File: src/rtl/imem_access_stage.sv
// -----------------------------------------------------------------------------
// imem_access_stage
//
// Memory-access pipeline stage placed directly after execute. It accepts one
// execute bundle per transaction and does three things with it:
//   * resolves the branch decision and emits a one-cycle pc_src pulse together
//     with the registered branch target,
//   * for loads and stores at an aligned address, runs a req/ack handshake on
//     the data-memory port and waits in BUSY (stalling upstream) until the ack
//     arrives or the timeout expires,
//   * produces a registered, one-cycle write-back bundle for the register file.
// A misaligned memory access or a memory timeout sets the sticky bus_error flag
// and produces a write-back pulse whose register write is suppressed.
//
// Parameters:
//   WORD     datapath width
//   TIMEOUT  maximum BUSY cycles without mem_ack before the access is aborted
//
// Ports:
//   clk, reset                  clock, asynchronous active-high reset
//   valid_in                    execute bundle valid
//   alu_result, store_data      address / ALU result and store data
//   branch_target, zero         branch target and execute zero flag
//   mem_read, mem_write         load / store request (both high = store)
//   branch, uncond_branch       CBZ / B
//   mem_to_reg, reg_write       write-back control
//   write_reg                   destination register index
//   stall                       high while BUSY; upstream holds its bundle
//   pc_src, pc_target           one-cycle take-branch pulse and its target
//   mem_req, mem_we             data-memory request and write enable
//   mem_addr, mem_wdata         request address and write data
//   mem_ack, mem_rdata          memory completion and load data
//   wb_valid                    one-cycle write-back pulse
//   wb_data, wb_reg_write       write-back data and qualified register write
//   wb_reg                      write-back destination index
//   bus_error                   sticky error flag, cleared only by reset
// -----------------------------------------------------------------------------
module imem_access_stage #(
  parameter int WORD    = 64,
  parameter int TIMEOUT = 16
) (
  input  logic            clk,
  input  logic            reset,
  input  logic            valid_in,
  input  logic [WORD-1:0] alu_result,
  input  logic [WORD-1:0] store_data,
  input  logic [WORD-1:0] branch_target,
  input  logic            zero,
  input  logic            mem_read,
  input  logic            mem_write,
  input  logic            branch,
  input  logic            uncond_branch,
  input  logic            mem_to_reg,
  input  logic            reg_write,
  input  logic [4:0]      write_reg,
  output logic            stall,
  output logic            pc_src,
  output logic [WORD-1:0] pc_target,
  output logic            mem_req,
  output logic            mem_we,
  output logic [WORD-1:0] mem_addr,
  output logic [WORD-1:0] mem_wdata,
  input  logic            mem_ack,
  input  logic [WORD-1:0] mem_rdata,
  output logic            wb_valid,
  output logic [WORD-1:0] wb_data,
  output logic            wb_reg_write,
  output logic [4:0]      wb_reg,
  output logic            bus_error
);

  typedef enum logic {
    IDLE = 1'b0,
    BUSY = 1'b1
  } state_t;

  // Counter only has to reach TIMEOUT-1; keep at least one bit for TIMEOUT=1.
  localparam int            CW       = (TIMEOUT > 1) ? $clog2(TIMEOUT) : 1;
  localparam logic [CW-1:0] CNT_LAST = CW'(TIMEOUT - 1);

  state_t          state;
  state_t          state_nxt;
  logic [CW-1:0]   cnt;

  // Decoded per-cycle events.
  logic            accept;        // bundle taken this edge
  logic            is_mem;        // load or store
  logic            aligned;       // 8-byte aligned address
  logic            ack_done;      // BUSY and memory acknowledged
  logic            timeout_done;  // BUSY, no ack, last allowed cycle

  // Fields of the accepted bundle needed when the memory access completes.
  logic [WORD-1:0] cap_alu;
  logic            cap_mem_to_reg;
  logic            cap_reg_write;

  // ---------------------------------------------------------------------------
  // State register
  // ---------------------------------------------------------------------------
  // NOTE: state-holding processes use non-blocking assignments so every
  // register samples the pre-edge values, independent of process order.
  always_ff @(posedge clk or posedge reset) begin
    if (reset) begin
      state <= IDLE;
    end else begin
      state <= state_nxt;
    end
  end

  // ---------------------------------------------------------------------------
  // Next-state logic
  // ---------------------------------------------------------------------------
  // NOTE: every combinational output gets a default before the case so no
  // path leaves it unassigned, which would otherwise infer a latch.
  always_comb begin
    state_nxt = state;
    case (state)
      IDLE: begin
        if (accept && is_mem && aligned) begin
          state_nxt = BUSY;
        end
      end
      BUSY: begin
        if (ack_done || timeout_done) begin
          state_nxt = IDLE;
        end
      end
      default: state_nxt = IDLE;
    endcase
  end

  // ---------------------------------------------------------------------------
  // Output / decode logic
  // ---------------------------------------------------------------------------
  always_comb begin
    stall        = (state == BUSY);
    accept       = (state == IDLE) && valid_in;
    is_mem       = mem_read | mem_write;
    aligned      = (alu_result[2:0] == 3'b000);
    ack_done     = (state == BUSY) && mem_ack;
    // An ack in the last allowed cycle is a normal completion, so the timeout
    // only fires when mem_ack is low.
    timeout_done = (state == BUSY) && !mem_ack && (cnt == CNT_LAST);
  end

  // ---------------------------------------------------------------------------
  // Timeout counter: cleared on accept, counts BUSY cycles without an ack.
  // ---------------------------------------------------------------------------
  always_ff @(posedge clk or posedge reset) begin
    if (reset) begin
      cnt <= '0;
    end else if (accept) begin
      cnt <= '0;
    end else if ((state == BUSY) && !mem_ack && !timeout_done) begin
      cnt <= cnt + CW'(1);
    end
  end

  // ---------------------------------------------------------------------------
  // Captured bundle fields used at memory completion
  // ---------------------------------------------------------------------------
  always_ff @(posedge clk or posedge reset) begin
    if (reset) begin
      cap_alu        <= '0;
      cap_mem_to_reg <= 1'b0;
      cap_reg_write  <= 1'b0;
    end else if (accept) begin
      cap_alu        <= alu_result;
      cap_mem_to_reg <= mem_to_reg;
      cap_reg_write  <= reg_write;
    end
  end

  // ---------------------------------------------------------------------------
  // Branch resolution: registered one-cycle pulse on the accept edge,
  // independent of any memory outcome.
  // ---------------------------------------------------------------------------
  always_ff @(posedge clk or posedge reset) begin
    if (reset) begin
      pc_src    <= 1'b0;
      pc_target <= '0;
    end else begin
      pc_src <= 1'b0;
      if (accept) begin
        pc_src    <= uncond_branch | (branch & zero);
        pc_target <= branch_target;
      end
    end
  end

  // ---------------------------------------------------------------------------
  // Data-memory request port. Address and data stay stable while mem_req is
  // high because they are only loaded on accept, which cannot happen in BUSY.
  // ---------------------------------------------------------------------------
  always_ff @(posedge clk or posedge reset) begin
    if (reset) begin
      mem_req   <= 1'b0;
      mem_we    <= 1'b0;
      mem_addr  <= '0;
      mem_wdata <= '0;
    end else if (accept && is_mem && aligned) begin
      mem_req   <= 1'b1;
      mem_we    <= mem_write;
      mem_addr  <= alu_result;
      mem_wdata <= store_data;
    end else if (ack_done || timeout_done) begin
      mem_req <= 1'b0;
      mem_we  <= 1'b0;
    end
  end

  // ---------------------------------------------------------------------------
  // Write-back bundle and sticky error flag
  // ---------------------------------------------------------------------------
  always_ff @(posedge clk or posedge reset) begin
    if (reset) begin
      wb_valid     <= 1'b0;
      wb_data      <= '0;
      wb_reg_write <= 1'b0;
      wb_reg       <= '0;
      bus_error    <= 1'b0;
    end else begin
      wb_valid <= 1'b0;
      if (accept) begin
        wb_reg <= write_reg;
        if (!is_mem) begin
          wb_valid     <= 1'b1;
          wb_data      <= alu_result;
          wb_reg_write <= reg_write;
        end else if (!aligned) begin
          // Misaligned access: no request, retire immediately without a write.
          wb_valid     <= 1'b1;
          wb_data      <= alu_result;
          wb_reg_write <= 1'b0;
          bus_error    <= 1'b1;
        end
      end else if (ack_done) begin
        wb_valid     <= 1'b1;
        wb_data      <= cap_mem_to_reg ? mem_rdata : cap_alu;
        wb_reg_write <= cap_reg_write;
      end else if (timeout_done) begin
        wb_valid     <= 1'b1;
        wb_data      <= cap_alu;
        wb_reg_write <= 1'b0;
        bus_error    <= 1'b1;
      end
    end
  end

endmodule

File: config.mk
export PLATFORM = ihp-sg13g2
export DESIGN_NAME = imem_access_stage
export DESIGN_NICKNAME = d
export VERILOG_FILES = /design/src/rtl/imem_access_stage.sv
export SDC_FILE = /design/constraint.sdc
export NUM_CORES = 1
export LEC_CHECK = 0
export ABC_AREA = 1
export CAP_MARGIN = 25
export CORE_MARGIN = 20
export CORE_UTILIZATION = 55
export DETAILED_ROUTE_END_ITERATION = 16
export DONT_BUFFER_PORTS = 1
export PLACE_DENSITY = 0.84
export SLEW_MARGIN = 20
export SYNTH_ARGS = -nofsm -noshare
export SYNTH_HDL_FRONTEND = slang
export SYNTH_SLANG_ARGS = --single-unit
File: constraint.sdc
create_clock -name clk -period 10.8 [get_ports clk]
set_clock_uncertainty 0.15 [all_clocks]
set_input_delay 0 -clock clk [delete_from_list [all_inputs] [get_ports clk]]
set_output_delay 0 -clock clk [all_outputs]
set_load 0.05 [all_outputs]
# Word-level counts from Yosys, hierarchy flattened
# Cells that the tools add are included.
[word_totals]
inputBits = 272
elab_cells = 73
ff_bits = 338
out_inout_bits = 268
[op_classes]
n_mux = 30
n_addsub = 1
n_reduce_logical = 17
n_eq_ne = 5
bitwise_logic = 4
[op_table]
columns = ["op", "n"]
rows = [
  ["two-way mux 64 bit", 6],
  ["two-way mux 1 bit", 21],
  ["two-way mux 4 bit", 2],
  ["logical AND 1 bit", 7],
  ["nonzero test 2 bit", 3],
  ["adder 4 x 1 -> 4 bit (second input constant)", 1],
  ["equality test 4 bit (second input constant)", 1],
  ["!= test 2 bit (second input constant)", 2],
  ["AND reduction 4 bit", 1],
  ["zero test 3 bit", 1],
  ["!= test 3 bit (second input constant)", 1],
  ["nonzero test 3 bit", 1],
  ["zero test 1 bit", 2],
  ["!= test 2 x 1 -> 1 bit (second input constant)", 1],
  ["bitwise OR 1 bit", 2],
  ["case mux 1 bit (2 select lines)", 1],
  ["AND reduction 2 bit", 1],
  ["bitwise AND 1 bit", 1],
  ["logical OR 1 bit", 1],
  ["NOT 1 bit", 1],
]

# Logic depth before layout (Yosys ltp)
# Gate-level depths: netlist of the first run.
[depth]
depth_word = 7
mapped_depth = 11
mapped_depth_nobuf = 7

# Least setup slack after synthesis of the first run
# No wires, ideal clock.
[synth_timing]
path_kind = "flip-flop to flip-flop"
start = "register state, in the netlist stall"
end = "register pc_target[10]"
setup_ns = 0.123
n_path_buf = 4
arrival_time_ns = 1.082
path_stages_with_launch = 8
synth_period_minus_slack_ns = 1.356
setup_slack_ns = 9.444
required_ns = 10.527
cell_sequence = "dfrbpq_1 inv_2 nand2_2 buf_8 buf_2 buf_4 buf_2 mux2_1"
[synth_between]
elab_chain_cells = 2
[synth_lines]
columns = ["element", "line", "source"]
rows = [
  ["from (decl)", "81", "state_t state;"],
  ["from (signal assigned)", "106", "state <= state_nxt;"],
  ["NOT 1 bit", "n/a", ""],
  ["logical AND 1 bit", "137", "accept = (state == IDLE) && valid_in;"],
  ["to (signal assigned)", "186", "pc_target <= branch_target;"],
  ["to (decl)", "58", "output logic [WORD-1:0] pc_target,"],
]
# Every way passes these cells.
# A chain may end at the register's enable or synchronous reset.

# Final worst setup path of the first run
[layout_timing]
start = "register state, in the netlist stall"
end = "register wb_data[41]"
[layout_between]
elab_chain_cells = 4
elab_cells_between_ends = 10
cone_classes = "1 x eq/ne; 2 x mux; 1 x bitwise; 6 x reduce/logical"
[layout_lines]
columns = ["element", "line", "source"]
rows = [
  ["NOT 1 bit or logical AND 1 bit (tied branches)", "n/a", ""],
  ["logical AND 1 bit (on tied branches)", "137, 143", ""],
  ["!= test 3 bit (no source line) or nonzero test 3 bit (tied branches)", "n/a", ""],
  ["AND reduction 2 bit (no source line)", "n/a", ""],
  ["to (signal assigned)", "228", "wb_data <= alu_result;"],
  ["to (signal assigned)", "233", "wb_data <= alu_result;"],
  ["to (signal assigned)", "239", "wb_data <= cap_mem_to_reg ? mem_rdata : cap_alu;"],
  ["to (decl)", "66", "output logic [WORD-1:0] wb_data,"],
]
# Several ways; a longest one is shown, not always the timed one.

==> results of run 1 <==
==> area by class of cell <==
| class | instances | area [um^2] | area share, % |
|---|---|---|---|
| multi-input cells | 816 | 8626 | 25.46 |
| repair buffers | 451 | 5868 | 17.32 |
| clock buffers | 58 | 2435 | 7.186 |
| inverters | 73 | 399.2 | 1.178 |
| flip-flops and latches | 338 | 16560 | 48.86 |
==> power breakdown <==
group / internal (mW) / switching, mW / total, mW
logic: 0.175 / 0.149 / 0.324
registers: 1.95 / 0.432 / 2.38
clock network: 0.717 / 0.379 / 1.10
total: 2.84 / 0.960 / 3.80
==> per-layer routing <==
metal / routed length, um / share of wire (%)
Metal2: 40560 / 52
Metal4: 5605 / 7.3
Metal3: 31060 / 40
Metal5: 65 / 0.084
==> stage by stage <==
stage               std cells  total power, mW  worst slack, ns  instance area (um^2)
floorplan                1308            2.542            4.749                 26610
global placement         1392            2.589            8.473                 26780
detailed placement       1392            2.603            8.403                 26780
CTS                      1733            3.745            7.748                 33840
global route             1736            3.878            7.400                 33890
finish                   1736            3.802            7.589                 33890
==> layout by cell type (no fill, tap or decap), drive strengths merged <==
| master | count |
|---|---|
| dlygate4sd3 | 286 |
| nand2 | 332 |
| nand3 | 134 |
| buf | 223 |
| nand2b | 65 |
| or2 | 1 |
| o21ai | 67 |
| nor2b | 7 |
| a21oi | 5 |
| inv | 73 |
| nor2 | 7 |
| mux2 | 196 |
| a22oi | 1 |
| a21o | 1 |
| dfrbpq | 338 |
==> how the worst min path moves through the flow <==
stage | endpoint | slack [ns] | from | cells after the start
CTS | pc_target[46] | 0.0004 | branch_target[46] | 2
finish | mem_wdata[0] | 0.03 | store_data[0] | 2
global route | pc_target[11] | 0.001 | branch_target[11] | 2
global placement | pc_src | -0.04 | uncond_branch | 2
floorplan | pc_src | -0.06 | uncond_branch | 2
detailed placement | cap_alu[4] | -0.03 | alu_result[4] | 2
==> timing repair <==
item | in CTS | in global routing
hold buffers | 283 | 3
setup buffers | 0 | 0
endpoints found under the setup margin | 0 | 0
hold endpoints to repair | 343 | 3
==> cells by family (layout without fill, tap and decap cells) <==
family                 after synthesis  in the layout  synth area share (%)
buffers and inverters              154            582                 5.346
AO/OA/AOI/OAI                       74             74                 2.544
flip-flops                         338            338                 62.23
multiplexers                       196            196                 13.37
AND/OR/NAND/NOR                    546            546                 16.51
==> flow_metrics.py, run 1 <==
metrics = {
    "yosys": {
        "syn_inst": 1308,
        "synth-seq-area-share_pct": 62.23,
        "synth_top_area_share_pct": 62.23,
        "synth_area_leaders": "dfrbpq_1 62%, mux2_1 13%, nand2_1 8.7%, nand3_1 4.6%, o21ai_1 2.3%",
        "synthDistinctLibCells": 21,
        "ys_warn_count": 1,
        "yosysTopAreaCell": "dfrbpq_1",
        "synth_common_cells": "338 x dfrbpq_1, 320 x nand2_1, 196 x mux2_1, 134 x nand3_1, 72 x inv_1",
        "syn_area_per_cell_um2": 20.34,
        "synth_seq_cells": 338,
        "synth_area_um2": 26610,
        "synth.most_common_cell": "dfrbpq_1",
        "syn_nets": 1580,
        "ys_dominant_reg_cell": "dfrbpq_1",
    },
    "routing": {
        "wire_per_inst_um": 44.52,
        "drtIter0Drc": 1085,
        "route.detailed.drc": 0,
        "vias_per_cell": 7.168,
        "ant_nets": 0,
        "dr.pass1.iters": 5,
        "routed_wl_mm": 77.29,
        "via_count": 12440,
    },
    "flow_run": {
        "max_cap_violations": 0,
    },
    "power": {
        "p_per_area_nw_per_um2": 112.2,
        "peakVddDrop_uv": 1853,
        "total_leakage_power_nw": 1211,
    },
    "timing": {
        "period_needed_ns": 3.211,
        "fmax_mhz": 311.4,
        "setup_tns_ns": 0,
        "tightest_slew_ns": 0.4567,
        "hold_slack_ns": 0.03468,
        "drv_fanout": 0,
        "rsz0062_at_grt": "no",
        "setup_viol": 0,
        "slew_viol_final": 0,
        "timing.final.crit_share_pct": 29.73,
        "hold_violations": 0,
        "slew-limit-headroom_pct": 81.79,
    },
    "setup_path": {
        "rrSetupSlack_ns": 7.59,
        "timing.critical_path.mode_cell": "buf_1",
        "worst_r2r_startpoint": "stall",
        "path_delay_family": "buffers and inverters",
        "worstSetupStartpointType": "register",
        "r2r-end": "wb_data[41]",
        "rr_worst_depth": 14,
        "endpoint": "wb_data[41]",
        "critPathSlowestCell": "dlygate4sd3_1",
        "crit_type": "reg2reg",
        "critPathMaxStageDelay_ns": 0.44,
        "cp.depth": 14,
        "critPathRequiredTime_ns": 10.84,
        "end_kind": "register",
        "cp_cell_sequence": "inv_2, nand2_2, nor2_2, dlygate4sd3_1, nand3_1, dlygate4sd3_1, nand2_2, buf_1, buf_1, buf_1, buf_1, buf_1, nand2_1, nand2_1",
        "path_max_fanout": 8,
        "cp.arrival_ns": 3.25,
        "crit_buf_inv": 8,
        "crit_start": "stall",
    },
    "hold_path": {
        "hp-class": "in2reg",
    },
    "global_routing": {
        "grt.busiest_layer": "Metal2",
        "use_metal2_pct": 38.51,
        "grt_pass1_vias": 12340,
        "grt_max_degree": 9,
        "grt_util_metal4_pct": 1.420,
        "grt_use_total_pct": 14.51,
        "antenna_found_initial": 0,
        "grtUsagemetal3_pct": 20.24,
        "grt_overflow_total": 0,
        "grt_pass1_wl_mm": 110.6,
    },
    "clocking": {
        "clk_latency_ns": 0.32,
        "clock_path_buffers": 3,
        "clock_sinks": 338,
        "clk_pin_slew_worst_paths_ns": 0.03,
        "cts_resized": 0,
        "cts_made_buffers": 52,
        "h-tree-depth": 3,
        "cts_tree": "done",
        "ctsRootBufferMaster": "buf_8",
    },
    "placed_design": {
        "port_buffers": 0,
        "gp_congestion": 0.6419,
        "place_hpwl_mm": 49.08,
    },
    "floorplanning": {
        "core-area_um2": 47260,
        "io_pins": 540,
        "num_tap_cells": 0,
        "initial_utilization_pct": 56.29,
        "die-area_um2": 67570,
        "fp.dieW_um": 259.9,
        "die_h_um": 259.9,
        "rows": 57,
    },
    "final_layout": {
        "syn2layout_area_growth_pct": 27.36,
        "final.fill_count": 1662,
        "num_antenna_cells": 0,
        "nets": 2004,
        "fin_util_pct": 71.70,
        "drive_above_1_share_pct": 4.263,
    },
    "run_status": {
        "run_status": "finished clean",
    },
}
Power figures use the tool's default switching activity.
==> run 2, diff against run 1 <==
--- a/config.mk
+++ b/config.mk
@@ -11,7 +11,7 @@
 export CORE_UTILIZATION = 55
 export DETAILED_ROUTE_END_ITERATION = 16
 export DONT_BUFFER_PORTS = 1
-export PLACE_DENSITY = 0.84
+export PLACE_DENSITY = 0.87
 export SLEW_MARGIN = 20
 export SYNTH_ARGS = -nofsm -noshare
 export SYNTH_HDL_FRONTEND = slang
==> constraint.sdc (replaced) <==
create_clock -name clk -period 2.7 [get_ports clk]
set_clock_uncertainty 0.15 [all_clocks]
set_input_delay 0 -clock clk [delete_from_list [all_inputs] [get_ports clk]]
set_output_delay 0 -clock clk [all_outputs]
set_load 0.05 [all_outputs]
==> run 2 against run 1 <==
  * Combinational power grew to 4.2 times the previous value
  * Sequential share of layout area shrank 0.46 points
  * Die area unchanged
  * Maximum frequency is 23% higher
  * Routed wire length up 1.3%
  * Sequential power increased to 4.0 times the previous value
  * Via count grew 0.65%
  * Cell area grew 0.95%
  * Critical path type unchanged
  * Core utilization grew 0.68 points
  * Critical path depth shrank 3
==> flow_metrics.py, run 2 (synthesis gave the netlist of run 1 again) <==
metrics = {
    "power": {
        "p_int_mw": 11.40,
        "p_comb_share_pct": 8.8,
        "p_seq_share_pct": 62.4,
        "switching_share_pct": 25.36,
        "power_mw": 15.28,
        "power.share.clock_pct": 28.8,
        "power.switching_mw": 3.875,
        "peakVddDrop_uv": 8737,
        "total_leakage_power_nw": 1196,
        "p_per_area_nw_per_um2": 446.6,
    },
    "global_routing": {
        "grt_overflow_total": 0,
        "grt_use_total_pct": 14.67,
        "grt_pass1_wl_mm": 111.7,
        "grt_pass1_vias": 12360,
        "grt_max_degree": 9,
        "antenna_found_initial": 0,
    },
    "setup_path": {
        "worstSetupStartpointType": "register",
        "crit_type": "reg2reg",
        "crit_buf_inv": 7,
        "critPathMaxStageDelay_ns": 0.43,
        "critPathRequiredTime_ns": 2.75,
        "path_max_fanout": 8,
        "cp_cell_sequence": "inv_2, nand2_2, nor2_2, dlygate4sd3_1, nand3_1, buf_4, buf_2, buf_1, buf_2, mux2_1, dlygate4sd3_1",
        "cp.arrival_ns": 2.66,
        "path_delay_family": "buffers and inverters",
        "critPathSlowestCell": "dlygate4sd3_1",
        "end_kind": "register",
    },
    "clocking": {
        "clk_pin_slew_worst_paths_ns": 0.03,
        "ctsRootBufferMaster": "buf_8",
        "cts_made_buffers": 52,
        "clk_latency_ns": 0.31,
        "clock_path_buffers": 3,
        "clock_sinks": 338,
        "h-tree-depth": 3,
        "cts_tree": "done",
    },
    "floorplanning": {
        "core-area_um2": 47260,
        "initial_utilization_pct": 56.29,
        "rows": 57,
        "die-area_um2": 67570,
        "io_pins": 540,
        "fp.dieW_um": 259.9,
        "die_h_um": 259.9,
        "num_tap_cells": 0,
    },
    "routing": {
        "wl_metal4_mm": 5.420,
        "wire_per_inst_um": 44.39,
        "routed_wl_mm": 78.27,
        "route.detailed.drc": 0,
        "dr.pass1.iters": 5,
        "ant_nets": 0,
        "drtIter0Drc": 1162,
        "vias_per_cell": 7.104,
        "wl_metal3_mm": 31.91,
        "via_count": 12520,
        "wl_metal2_mm": 40.92,
    },
    "run_status": {
        "run_status": "finished clean",
    },
    "timing": {
        "timing.final.crit_share_pct": 96.63,
        "fmax_mhz": 383.3,
        "hold_violations": 0,
        "period_needed_ns": 2.609,
        "drv_fanout": 0,
        "slew_viol_final": 0,
        "tightest_slew_ns": 0.7440,
        "setup_viol": 0,
        "slew-limit-headroom_pct": 70.33,
    },
    "final_layout": {
        "final_cell_mix": "338 x dfrbpq_1, 320 x nand2_1, 291 x dlygate4sd3_1",
        "num_antenna_cells": 0,
        "syn2layout_area_growth_pct": 28.57,
        "fin_util_pct": 72.38,
        "layout_commonest_cell": "dfrbpq_1",
        "nets": 2031,
        "final_cell_area_um2": 34210,
        "drive_above_1_share_pct": 5.162,
    },
    "placed_design": {
        "place_hpwl_mm": 49.55,
        "gp_congestion": 0.6542,
        "dpl-instance-area_um2": 27000,
        "port_buffers": 0,
    },
    "flow_run": {
        "max_cap_violations": 0,
    },
    "hold_path": {
        "hp-class": "in2reg",
    },
}
run 2: changes by cell type in the layout (fill, tap and decap cells not counted):
cell | before | now
buf_2 | 0 | 11
buf_1 | 165 | 171
dlygate4sd3_1 | 286 | 291
buf_4 | 0 | 3
buf_8 | 9 | 11
inv_1 | 72 | 71
inv_4 | 0 | 1
run 2: what timing repair did:
| item | CTS | global route |
|---|---|---|
| resized for setup | 0 | 1 |
| endpoints found under the hold margin | 375 | 2 |
| setup buffers | 0 | 2 |
| hold buffers | 289 | 2 |
| setup endpoints to repair | 0 | 5 |
run 2: power groups by stage:
stage	Clock (mW)	Combinational, mW	Sequential (mW)
finish	4.40	1.35	9.53
global placement	0	0.861	9.50
detailed placement	0	0.913	9.51
floorplan	0	0.747	9.29
global route	4.55	1.44	9.58
CTS	4.32	1.24	9.48
run 2: layout make-up:
cell class                      instances  area, um^2
Clock buffer                           58        2435
Multi-Input combinational cell        816        8626
Sequential cell                       338       16560
Timing Repair Buffer                  478        6183
Inverter                               73       404.6
Fill cell                            1638       13060
run 2: metal layers:
| metal | part of all wire [%] | vias up | GRT usage [%] |
|---|---|---|---|
| Metal5 | 0.026 | - | 0 |
| Metal4 | 6.9 | 4 | 1.363 |
| Metal3 | 41 | 741 | 20.66 |
| Metal2 | 52 | 6298 | 38.78 |
| Metal1 | - | 5481 | - |
run 2: worst paths after layout:
| kind | start | end | slack, ns | cells after the start |
|---|---|---|---|---|
| max in group asynchronous | reset | mem_addr[26] | 1.33 | 6 |
| min in group asynchronous | reset | wb_data[11] | 0.30 | 3 |
| max reg2reg | stall | mem_wdata[38] | 0.09 | 11 |
| max | stall | mem_wdata[38] | 0.09 | 11 |
| min | branch_target[52] | pc_target[52] | 0.03 | 2 |
| min reg2reg | cap_alu[42] | cap_alu[42] | 0.15 | 2 |
run 2: per-stage QoR:
stage	setup TNS (ns)	instances	setup WS, ns	hold slack, ns
2_1_floorplan	0	1308	0.8744	-0.05546
3_3_place_gp	0	1412	0.6455	-0.05282
3_5_place_dp	0	1412	0.6182	-0.04876
4_1_cts	0	1759	0.08603	0.001009
5_1_grt	-0.003836	1763	-0.003836	0.0008768
6_report	0	1763	0.09098	0.03354
